==> config.mk <==
export PLATFORM = ihp-sg13g2
export DESIGN_NAME = traceback_engine
export DESIGN_NICKNAME = d
export VERILOG_FILES = /design/src/rtl/aln_pkg.sv /design/src/rtl/traceback_engine.sv
export SDC_FILE = /design/constraint.sdc
export NUM_CORES = 1
export LEC_CHECK = 0
export BUFFER_PORTS_ARGS = -buffer_cell sg13g2_buf_2
export CAP_MARGIN = 20
export CORE_MARGIN = 18
export CORE_UTILIZATION = 25
export CTS_CLUSTER_DIAMETER = 80
export DETAILED_ROUTE_END_ITERATION = 6
export GPL_ROUTABILITY_DRIVEN = 0
export GPL_TIMING_DRIVEN = 1
export SLEW_MARGIN = 20
export SYNTH_ARGS = -nofsm -noshare
export SYNTH_HDL_FRONTEND = slang
export SYNTH_SLANG_ARGS = --single-unit
==> constraint.sdc <==
create_clock -name i_clk -period 3.78 [get_ports i_clk]
set_clock_uncertainty 0.1 [all_clocks]
set_input_delay 0.378 -clock i_clk [delete_from_list [all_inputs] [get_ports i_clk]]
set_output_delay 0.378 -clock i_clk [all_outputs]
set_load 0.02 [all_outputs]
==> src/rtl/aln_pkg.sv <==
// Shared encodings for the alignment datapath: op codes, direction-RAM fields,
// matrix select and the traceback FSM states.
package aln_pkg;

    localparam logic [1:0] OP_M = 2'b00;
    localparam logic [1:0] OP_I = 2'b01;
    localparam logic [1:0] OP_D = 2'b10;

    localparam logic [1:0] V_DIAG   = 2'b00;
    localparam logic [1:0] V_FROM_I = 2'b01;
    localparam logic [1:0] V_FROM_D = 2'b10;
    localparam logic [1:0] V_RSVD   = 2'b11;

    typedef enum logic [1:0] {MAT_V, MAT_I, MAT_D} mat_t;

    typedef enum logic [2:0] {
        ST_IDLE, ST_FETCH, ST_WAIT, ST_DECODE, ST_EMIT, ST_FLUSH, ST_DONE
    } tb_state_t;

endpackage

==> src/rtl/traceback_engine.sv <==
// Walks the affine-gap direction matrix from an end cell back to the origin,
// emitting one alignment op per handshake in end-to-origin order.
module traceback_engine
    import aln_pkg::*;
#(
    parameter int ROWS   = 64,
    parameter int COLS   = 200,
    parameter int ADDR_W = 14,
    parameter int CNT_W  = 16,
    parameter int ROW_W  = $clog2(ROWS),
    parameter int COL_W  = $clog2(COLS)
) (
    input  logic              i_clk,
    input  logic              i_rst,
    input  logic              i_start,
    input  logic [ROW_W-1:0]  i_end_row,
    input  logic [COL_W-1:0]  i_end_col,
    output logic              o_rd_en,
    output logic [ADDR_W-1:0] o_rd_addr,
    input  logic [3:0]        i_rd_data,
    output logic [1:0]        o_op,
    output logic              o_op_valid,
    input  logic              i_op_ready,
    output logic              o_busy,
    output logic              o_done,
    output logic              o_error,
    output logic [CNT_W-1:0]  o_op_count
);

    localparam int R_W = $clog2(ROWS + 1);
    localparam int C_W = $clog2(COLS + 1);

    tb_state_t        state, state_nx;
    logic [R_W-1:0]   r, r_pend, dec_r;
    logic [C_W-1:0]   c, c_pend, dec_c;
    mat_t             mat, mat_pend, dec_mat;
    logic [3:0]       dir_q;
    logic [1:0]       op_q, dec_op;
    logic             dec_emit, dec_err;
    logic             error_q;
    logic [CNT_W-1:0] cnt;
    logic             hs;

    assign hs = o_op_valid && i_op_ready;

    // Cell decode; r/c/mat updates are staged and only committed on the handshake.
    always_comb begin
        dec_emit = 1'b0;
        dec_err  = 1'b0;
        dec_op   = OP_M;
        dec_r    = r;
        dec_c    = c;
        dec_mat  = mat;
        case (mat)
            MAT_V: begin
                case (dir_q[1:0])
                    V_DIAG: begin
                        dec_emit = 1'b1;
                        dec_op   = OP_M;
                        dec_r    = r - 1'b1;
                        dec_c    = c - 1'b1;
                    end
                    V_FROM_I: dec_mat = MAT_I;
                    V_FROM_D: dec_mat = MAT_D;
                    default:  dec_err = 1'b1;
                endcase
            end
            MAT_I: begin
                dec_emit = 1'b1;
                dec_op   = OP_I;
                dec_c    = c - 1'b1;
                dec_mat  = dir_q[2] ? MAT_I : MAT_V;
            end
            MAT_D: begin
                dec_emit = 1'b1;
                dec_op   = OP_D;
                dec_r    = r - 1'b1;
                dec_mat  = dir_q[3] ? MAT_D : MAT_V;
            end
            default: dec_mat = MAT_V;
        endcase
    end

    always_ff @(posedge i_clk or posedge i_rst) begin
        if (i_rst) state <= ST_IDLE;
        else       state <= state_nx;
    end

    always_comb begin
        state_nx = state;
        case (state)
            ST_IDLE:   if (i_start) state_nx = ST_FETCH;
            ST_FETCH:  state_nx = (r == '0 || c == '0) ? ST_FLUSH : ST_WAIT;
            ST_WAIT:   state_nx = ST_DECODE;
            ST_DECODE: begin
                if (dec_err)       state_nx = ST_DONE;
                else if (dec_emit) state_nx = ST_EMIT;
            end
            ST_EMIT:   if (hs) state_nx = ST_FETCH;
            ST_FLUSH:  if (r == '0 && c == '0) state_nx = ST_DONE;
            ST_DONE:   state_nx = ST_IDLE;
            default:   state_nx = ST_IDLE;
        endcase
    end

    always_comb begin
        o_rd_en    = (state == ST_FETCH) && (r != '0) && (c != '0);
        o_rd_addr  = '0;
        if (o_rd_en)
            o_rd_addr = ADDR_W'(r - 1'b1) * ADDR_W'(COLS) + ADDR_W'(c - 1'b1);
        o_op_valid = (state == ST_EMIT) || ((state == ST_FLUSH) && (r != '0 || c != '0));
        o_op       = OP_M;
        if (state == ST_EMIT)
            o_op = op_q;
        else if (o_op_valid)
            o_op = (r == '0) ? OP_I : OP_D;
        o_busy     = (state != ST_IDLE) && (state != ST_DONE);
        o_done     = (state == ST_DONE);
        o_error    = error_q;
        o_op_count = cnt;
    end

    always_ff @(posedge i_clk or posedge i_rst) begin
        if (i_rst) begin
            r        <= '0;
            c        <= '0;
            mat      <= MAT_V;
            r_pend   <= '0;
            c_pend   <= '0;
            mat_pend <= MAT_V;
            dir_q    <= '0;
            op_q     <= OP_M;
            error_q  <= 1'b0;
            cnt      <= '0;
        end else begin
            case (state)
                ST_IDLE: if (i_start) begin
                    r       <= R_W'(i_end_row) + R_W'(1);
                    c       <= C_W'(i_end_col) + C_W'(1);
                    mat     <= MAT_V;
                    cnt     <= '0;
                    error_q <= 1'b0;
                end
                ST_WAIT: dir_q <= i_rd_data;
                ST_DECODE: begin
                    if (dec_err) begin
                        error_q <= 1'b1;
                    end else if (dec_emit) begin
                        op_q     <= dec_op;
                        r_pend   <= dec_r;
                        c_pend   <= dec_c;
                        mat_pend <= dec_mat;
                    end else begin
                        mat <= dec_mat;
                    end
                end
                ST_EMIT: if (hs) begin
                    r   <= r_pend;
                    c   <= c_pend;
                    mat <= mat_pend;
                end
                ST_FLUSH: if (hs) begin
                    if (r == '0) c <= c - 1'b1;
                    else         r <= r - 1'b1;
                end
                default: ;
            endcase
            if (hs && cnt != '1)
                cnt <= cnt + 1'b1;
        end
    end

endmodule
==> results of run 1 <==
-- worst register-to-register path, stage delays in order (launching register included) --
cell	delay (ns)
dfrbpq_1	0.26
and4_1	0.22
and4_1	0.26
and4_1	0.24
and2_1	0.14
nand4_1	0.23
o21ai_1	0.35
and2_1	0.23
buf_1	0.21
o21ai_1	0.12
o21ai_1	0.05
-- where the power goes --
group          total, mW  switching [mW]  internal (mW)
clock network      0.878           0.242          0.635
logic               2.30            1.36          0.930
registers           1.34           0.155           1.19
total               4.52            1.76           2.76
-- state kept, by name, summed over array words and instances, names as in the netlist --
| register | flops |
|---|---|
| mat | 2 |
| dir_q | 4 |
| c_pend | 8 |
| r | 7 |
| o_error | 1 |
| state | 3 |
| mat_pend | 2 |
| r_pend | 7 |
| c | 8 |
| op_q | 2 |
| o_op_count | 16 |
-- routing by layer --
layer   global-route usage, %  wire length (microns)
Metal3                   8.04                   8300
Metal2                   12.5                   9750
Metal4                  0.121                    583
Metal5                      0                      0
-- through the flow --
stage               utilization (%)  area, sq um  hold slack, ns  setup slack (ns)  total power [mW]
CTS                            28.9        10100           0.134             0.781              4.54
floorplan                         -         8870           0.171              1.54              3.15
global placement               26.7         9280           0.186              1.19              3.62
finish                         28.9        10100           0.150             0.801              4.52
global route                   28.9        10100           0.133             0.517              4.87
detailed placement             26.7         9280           0.186              1.11              3.65
-- final cells by class --
class                      instances  area, sq um
timing repair buffer             111          911
sequential                        60         2940
clock buffer                      17          749
multi-input combinational        539         5300
clock inverter                     4         21.8
fill                            2399        24700
inverter                          24          131
-- kinds of logic after synthesis --
kind of cell / synth area share, %
simple gates: 26.8
compound gates: 21.1
flops: 33.2
mux: 2.25
xor+xnor: 9.66
buf+inv: 7.10
-- how the worst max path moves through the flow --
stage / startpoint / endpoint / slack, ns / cells after the start
4_1_cts: r[1] / o_rd_addr[13] / 0.78 / 11
5_1_grt: r[1] / o_rd_addr[13] / 0.52 / 11
3_5_place_dp: r[1] / o_rd_addr[13] / 1.11 / 11
6_report: r[2] / o_rd_addr[13] / 0.80 / 11
2_1_floorplan: r[0] / o_rd_addr[13] / 1.54 / 11
3_3_place_gp: c[1] / o_rd_addr[13] / 1.19 / 10
-- placed cells by master, fill, tap and decap left out, drive strengths merged --
cell type,instances
a21o,15
a21oi,66
a221oi,10
a22oi,9
and2,18
and3,5
and4,3
buf,128
dfrbpq,60
inv,28
mux2,11
nand2,60
nand2b,15
nand3,22
nand3b,4
nand4,6
nor2,94
nor2b,16
nor3,16
nor4,6
o21ai,92
or2,5
or3,6
or4,1
xnor2,41
xor2,18
==> flow_metrics.env, run 1 <==
export IMPL_ys_seq_area_share_pct=33.2
export IMPL_wire_per_inst_microns=24.7
export IMPL_finalSetupTns_ns=0
export IMPL_synth_cell_types=33
export IMPL_hold_depth=3
export IMPL_startpoint_type="flop"
export IMPL_synth_top_area_share_pct=33.2
export IMPL_cp_max_fo=8
export IMPL_hold_violations=0
export IMPL_p_per_area_mw_per_mm2=450
export IMPL_wl_microns=18600
export IMPL_grt_start_max_net_pins=17
export IMPL_hpwl_microns=14700
export IMPL_ys_ff_latch=60
export IMPL_yosys_warnings=1
export IMPL_max_stage_delay_ns=0.28
export IMPL_path_cells="buf_1, or3_1, nor4_2, xnor2_1, a22oi_1, a221oi_1, nand3b_1, and3_1, nand4_1, mux2_1, buf_2"
export IMPL_slowest_stage="a221oi_1"
export IMPL_cts_resized=0
export IMPL_drtIter0Drc=174
export IMPL_post_route_drc_count=0
export IMPL_die_area_sq_mm=0.0503
export IMPL_crit_type="flop to output pin"
export IMPL_antenna_found_initial=0
export IMPL_grt_pass1_wl_microns=30100
export IMPL_cts_setup_buffers=0
export IMPL_final_antenna_net_count=0
export IMPL_ys_top_cells_by_count="nor2_1 (94), o21ai_1 (92), a21oi_1 (66)"
export IMPL_max_slew_margin_pct=82.1
export IMPL_io_buffers=58
export IMPL_r2r_start="o_op_count[1]"
export IMPL_end_kind="output pin"
export IMPL_drive_gt1_share_pct=10.7
export IMPL_num_tap_cells=0
export IMPL_r2r_slack_ns=1.25
export IMPL_period_minus_slack_ns=2.98
export IMPL_worstPathArrival_ns=2.50
export IMPL_crit_family="simple AND/OR/NAND/NOR gates"
export IMPL_clk_path_buf_depth=2
export IMPL_status="finished with violations"
export IMPL_grt_util_all_layers_pct=5.05
export IMPL_cts_buffers=17
export IMPL_hold_buffers=0
export IMPL_syn_avg_cell_area_sq_um=13.0
export IMPL_setup_violations=0
export IMPL_critical_path_required_ns=3.30
export IMPL_antenna_cells=0
export IMPL_die_w_microns=224
export IMPL_globalRouteOverflowTotal=0
export IMPL_synth_area_leaders="dfrbpq_1 (33%), o21ai_1 (9.4%), nor2_1 (7.7%)"
export IMPL_fmax_mhz=336
export IMPL_rsz0062_at_grt="no"
export IMPL_clk_pin_slew_ns=0.03
export IMPL_vias_per_cell=6.22
export IMPL_htree_levels=4
export IMPL_tightestPinTransition_ns=0.448
export IMPL_drv_cap=0
export IMPL_fin_crit_sh_pct=78.8
export IMPL_finalNonFillerCells=755
export IMPL_synth_nets=704
export IMPL_synthesis_area_sq_mm=0.00887
export IMPL_slew_viol_final=0
export IMPL_hp_class="input pin to flop"
export IMPL_cts_tree="done"
export IMPL_post_synth_top_count_cell="nor2_1"
export IMPL_rows=49
export IMPL_grt_pass1_vias=4802
export IMPL_core_sq_mm=0.0348
export IMPL_crit_buf_inv=2
export IMPL_synth_ff_type="dfrbpq_1"
export IMPL_initial_utilization_pct=25.5
export IMPL_area_growth_pct=13.3
export IMPL_syn_inst=682
export IMPL_synth_top_area_cell="dfrbpq_1"
export IMPL_min_to="dir_q[2]"
export IMPL_clk_latency_ns=0.29
export IMPL_num_nets_final=775
export IMPL_drv_fanout=1
export IMPL_violations="max-fanout violations"
export IMPL_ios=59
export IMPL_via_count=4693
export IMPL_firstDrtPassIters=4
export IMPL_cts_root_buf="buf_8"
export IMPL_p_leak_nw=1590
export IMPL_irDropWorstVdd_mv=9.65
export IMPL_rr_endpoint="o_op_count[2]"
export IMPL_placed_cells=734
export IMPL_die_height_microns=224
export IMPL_numClockSinks=60
export IMPL_reg2regPathDepth=10
export IMPL_min_delay_start="i_rd_data[2]"
Note: power is estimated with default switching activity, not from simulation.
==> run 2: changes to the inputs <==
Clock period 3.78 ns to 2.7 ns, I/O delays scaled along.
==> run 2 against run 1 <==
Effect of this change:
- the flow still finishes with violations (max-fanout violations)
- count of clock-buffer cells in the layout stayed put
- power is 45% higher
- hold slack worse by 0.11 ns
- critical endpoint unchanged
- wire length is 2.8% higher
==> flow_metrics.env, run 2 (same netlist as run 1, synthesis figures left out) <==
export IMPL_initial_utilization_pct=25.5
export IMPL_max_slew_margin_pct=85.8
export IMPL_die_height_microns=224
export IMPL_post_route_drc_count=0
export IMPL_rr_endpoint="o_op_count[2]"
export IMPL_cts_buffers=17
export IMPL_p_per_area_mw_per_mm2=635
export IMPL_drv_cap=0
export IMPL_grt_util_all_layers_pct=5.04
export IMPL_cp_max_fo=8
export IMPL_final_util_pct=29.6
export IMPL_status="finished with violations"
export IMPL_place_area_sq_mm=0.00933
export IMPL_fin_crit_sh_pct=92.7
export IMPL_end_kind="output pin"
export IMPL_clk_path_buf_depth=2
export IMPL_grt_start_max_net_pins=17
export IMPL_cts_root_buf="buf_8"
export IMPL_r2r_slack_ns=0.32
export IMPL_grt_pass1_wl_microns=30200
export IMPL_slew_viol_final=0
export IMPL_hp_class="input pin to flop"
export IMPL_crit_type="flop to output pin"
export IMPL_final_antenna_net_count=0
export IMPL_hold_violations=0
export IMPL_cp_startpoint="r[1]"
export IMPL_cts_tree="done"
export IMPL_via_count=4771
export IMPL_core_sq_mm=0.0348
export IMPL_num_nets_final=800
export IMPL_final_cell_mix="nor2_1 (94), o21ai_1 (92), buf_2 (69)"
export IMPL_area_growth_pct=15.9
export IMPL_period_minus_slack_ns=2.50
export IMPL_reg2regPathDepth=11
export IMPL_final_common_cell="nor2_1"
export IMPL_clk_latency_ns=0.29
export IMPL_io_buffers=58
export IMPL_irDropWorstVdd_mv=7.96
export IMPL_crit_end="o_rd_addr[13]"
export IMPL_r2r_start="o_op_count[1]"
export IMPL_antenna_found_initial=0
export IMPL_wire_per_inst_microns=24.6
export IMPL_numClockSinks=60
export IMPL_fmax_mhz=399
export IMPL_rows=49
export IMPL_firstDrtPassIters=4
export IMPL_setup_violations=0
export IMPL_htree_levels=4
export IMPL_vias_per_cell=6.12
export IMPL_die_area_sq_mm=0.0503
export IMPL_clk_pin_slew_ns=0.03
export IMPL_hpwl_microns=15000
export IMPL_ios=59
export IMPL_stdcell_area_sq_mm=0.0103
export IMPL_p_leak_nw=1560
export IMPL_tightestPinTransition_ns=0.355
export IMPL_die_w_microns=224
export IMPL_drive_gt1_share_pct=12.9
export IMPL_violations="max-fanout violations"
export IMPL_worstPathArrival_ns=2.13
export IMPL_wl_microns=19200
export IMPL_drtIter0Drc=234
export IMPL_critical_path_required_ns=2.33
export IMPL_globalRouteOverflowTotal=0
export IMPL_antenna_cells=0
export IMPL_startpoint_type="flop"
export IMPL_num_tap_cells=0
export IMPL_drv_fanout=1
export IMPL_grt_pass1_vias=4802
export IMPL_largest_reg_flops=16
[run 2: changes by cell type in the layout (fill, tap and decap cells not counted), moves of 2 or more]
cell / before / now
nand2_1: 59 / 57
dfrbpq_1: 60 / 58
buf_1: 53 / 66
nand2_2: 1 / 3
dfrbpq_2: 0 / 2
nor2b_1: 15 / 13
buf_2: 58 / 69
nor2b_2: 1 / 3
[run 2: layer usage]
| layer | GRT usage [%] | routed length [microns] |
|---|---|---|
| Metal5 | 0 | 0 |
| Metal4 | 0 | 331 |
| Metal3 | 8.20 | 8600 |
| Metal2 | 12.4 | 10200 |
[run 2: repair_timing]
action | CTS | global route
setup buffers | 0 | 18
endpoints found under the setup margin | 1 | 6
gates resized for setup | 1 | 17
hold buffers | 0 | 0
pin swaps | 0 | 14
[run 2: worst min path at each step]
stage | startpoint | slack, ns | cells past startpoint | to
4_1_cts | i_rd_data[0] | 0.02 | 3 | dir_q[0]
2_1_floorplan | op_q[0] | 0.17 | 2 | op_q[0]
3_5_place_dp | op_q[0] | 0.19 | 2 | op_q[0]
5_1_grt | i_rd_data[0] | 0.02 | 3 | dir_q[0]
3_3_place_gp | op_q[0] | 0.19 | 2 | op_q[0]
6_report | i_rd_data[0] | 0.04 | 3 | dir_q[0]
[run 2: through the flow]
step	worst slack, ns	TNS [ns]	instances	power, mW	hold slack, ns
4_1_cts	0.0201	0	762	6.42	0.0237
3_3_place_gp	0.356	0	741	5.13	0.185
3_5_place_dp	0.306	0	741	5.15	0.186
6_report	0.197	0	780	6.53	0.0402
2_1_floorplan	0.568	0	682	4.42	0.171
5_1_grt	-0.00225	-0.00225	780	7.03	0.0164
[run 2: where the power goes]
group / switching (mW) / total [mW] / internal (mW)
clock network: 0.344 / 1.23 / 0.889
logic: 2.01 / 3.43 / 1.43
registers: 0.196 / 1.86 / 1.67
[run 2: final cells by class]
type	count	area (sq um)
fillers	2437	24500
multi-input cells	539	5310
flip-flops and latches	60	2940
repair buffers	136	1120
clock buffers	17	749
inverters	24	132
clock inverters	4	21.8
[run 2: worst max-delay path, cell delays in order (launching register included)]
cell      delay [ns]
dfrbpq_1        0.21
buf_1           0.16
buf_2           0.16
nand3_1         0.12
nand2b_1        0.11
a21oi_1         0.12
nor2b_2         0.07
a221oi_1        0.26
buf_1           0.13
nor3_1          0.05
o21ai_1         0.13
and3_1          0.14
mux2_1          0.09
buf_2           0.10
==> run 3: changes to the inputs <==
Settings changed: CTS_BUF_LIST from default to sg13g2_buf_16, GPL_TIMING_DRIVEN 1 to 0.
==> run 3 against run 2 <==
Effect of this change:
- the flow still finishes with violations (max-fanout violations)
- setup slack got worse by 0.11 ns
- via count grew 6.4%
- first-iteration DRC count down 1.7%
- utilization rose by 1.5 points
- sequential cell count unchanged
- global-route usage up 0.54 points
- cell count is 6.2% higher
- hold slack better by 0.082 ns
- count of clock-buffer cells in the layout did not move
- sequential power fell by 5%
- cell area is 4.9% higher
- critical endpoint unchanged
- highest routed layer unchanged
==> flow_metrics.env, run 3 (same netlist as run 1, synthesis figures left out) <==
export IMPL_status="finished with violations"
export IMPL_violations="max-fanout violations"
export IMPL_antenna_cells=0
export IMPL_initial_utilization_pct=25.5
export IMPL_tightestPinTransition_ns=0.349
export IMPL_worstPathArrival_ns=2.24
export IMPL_clk_pin_slew_ns=0.02
export IMPL_drv_fanout=1
export IMPL_io_buffers=58
export IMPL_setup_violations=0
export IMPL_cts_tree="done"
export IMPL_finalPower_mw=6.83
export IMPL_reg2regPathDepth=14
export IMPL_globalRouteOverflowTotal=0
export IMPL_path_cells="buf_8, buf_8, or3_1, buf_8, nor4_2, xnor2_1, buf_1, a22oi_1, a221oi_1, buf_1, buf_1, nor3_1, or3_1, and3_1, mux2_1, buf_8"
export IMPL_end_kind="output pin"
export IMPL_p_leak_nw=1550
export IMPL_grt_util_all_layers_pct=5.58
export IMPL_via_count=5078
export IMPL_placed_cells=786
export IMPL_htree_levels=4
export IMPL_numClockSinks=60
export IMPL_post_route_drc_count=0
export IMPL_cp_startpoint="r[0]"
export IMPL_die_height_microns=224
export IMPL_hold_violations=0
export IMPL_drtIter0Drc=230
export IMPL_num_tap_cells=0
export IMPL_max_stage_delay_ns=0.27
export IMPL_drv_cap=0
export IMPL_final_antenna_net_count=0
export IMPL_slew_viol_final=0
export IMPL_min_delay_start="i_rd_data[0]"
export IMPL_fmax_mhz=383
export IMPL_cts_root_buf="buf_16"
export IMPL_finalNonFillerCells=828
export IMPL_hpwl_microns=16700
export IMPL_cts_buffers=17
export IMPL_die_w_microns=224
export IMPL_slowest_stage="a221oi_1"
export IMPL_critical_path_required_ns=2.33
export IMPL_max_slew_margin_pct=86.1
export IMPL_crit_type="flop to output pin"
export IMPL_startpoint_type="flop"
export IMPL_hold_buffers=0
export IMPL_core_sq_mm=0.0348
export IMPL_final_common_cell="buf_1"
export IMPL_grt_pass1_wl_microns=33300
export IMPL_r2r_start="o_op_count[1]"
export IMPL_drive_gt1_share_pct=13.4
export IMPL_p_per_area_mw_per_mm2=633
export IMPL_grt_pass1_vias=5072
export IMPL_irDropWorstVdd_mv=5.98
export IMPL_vias_per_cell=6.13
export IMPL_antenna_found_initial=0
export IMPL_hp_class="input pin to flop"
export IMPL_rows=49
export IMPL_hold_depth=3
export IMPL_wl_microns=21200
export IMPL_area_growth_pct=21.6
export IMPL_fin_crit_sh_pct=96.7
export IMPL_period_minus_slack_ns=2.61
export IMPL_finalSetupTns_ns=0
export IMPL_num_nets_final=848
export IMPL_crit_top_cell="buf_8"
export IMPL_firstDrtPassIters=4
export IMPL_largest_reg_flops=16
export IMPL_wire_per_inst_microns=25.7
export IMPL_die_area_sq_mm=0.0503
export IMPL_rsz0062_at_grt="yes"
export IMPL_clk_latency_ns=0.21
export IMPL_clk_path_buf_depth=2
export IMPL_final_cell_mix="buf_1 (99), nor2_1 (94), o21ai_1 (92)"
export IMPL_ios=59
export IMPL_cp_max_fo=8
export IMPL_grt_start_max_net_pins=17
-- run 3: cell count changes in the layout (fill, tap and decap cells not counted), moves of 2 or more --
cell / change
dfrbpq_2: -2
buf_2: +7
dfrbpq_1: +2
buf_1: +33
buf_8: +7
-- run 3: layout make-up --
class,count,area [sq um]
Fill cell,2385,24000
Multi-Input combinational cell,539,5310
Sequential cell,60,2940
Timing Repair Buffer,126,1090
Clock buffer,17,771
Buffer,58,517
Inverter,24,131
Clock inverter,4,21.8
-- run 3: routing by layer --
metal / track usage (%) / vias to the layer above / routed length [microns]
Metal1: - / 2653 / -
Metal2: 13.9 / 2315 / 11200
Metal3: 8.82 / 110 / 9350
Metal4: 0.138 / 0 / 719
Metal5: 0 / - / 0
-- run 3: worst max-delay path, delay by kind of cell (launching register included) --
family | cells | cell delay [ns]
mux | 1 | 0.13
xor+xnor | 1 | 0.15
compound gates | 2 | 0.34
flops | 1 | 0.18
simple gates | 5 | 0.61
buf+inv | 7 | 0.63
-- run 3: timing repair --
| item | in CTS | in global routing |
|---|---|---|
| resized for setup | 3 | 18 |
| setup endpoints to repair | 12 | 20 |
| pin swaps | 6 | 22 |
| setup buffers | 7 | 15 |
-- run 3: stage by stage --
stage | area [sq um] | hold WS [ns] | util (%) | worst slack (ns)
6_report | 10800 | 0.122 | 31.0 | 0.0904
2_1_floorplan | 8870 | 0.171 | - | 0.568
3_3_place_gp | 9390 | 0.189 | 27.0 | 0.205
3_5_place_dp | 9730 | 0.195 | 28.0 | -0.00255
5_1_grt | 10800 | 0.103 | 31.0 | -0.0677
4_1_cts | 10600 | 0.103 | 30.4 | -0.0313
-- run 3: power by group --
part | switching (mW) | internal, mW
Sequential | 0.104 | 1.67
Clock | 0.335 | 0.910
Combinational | 2.23 | 1.58
-- run 3: worst paths after layout --
kind | end | slack (ns)
setup / recovery | o_rd_addr[13] | 0.09
hold / removal | dir_q[0] | 0.12
setup reg to reg | o_op_count[10] | 0.22
hold reg to reg | c_pend[0] | 0.20
max in group asynchronous | c_pend[6] | 1.50
min in group asynchronous | o_op_count[5] | 0.37
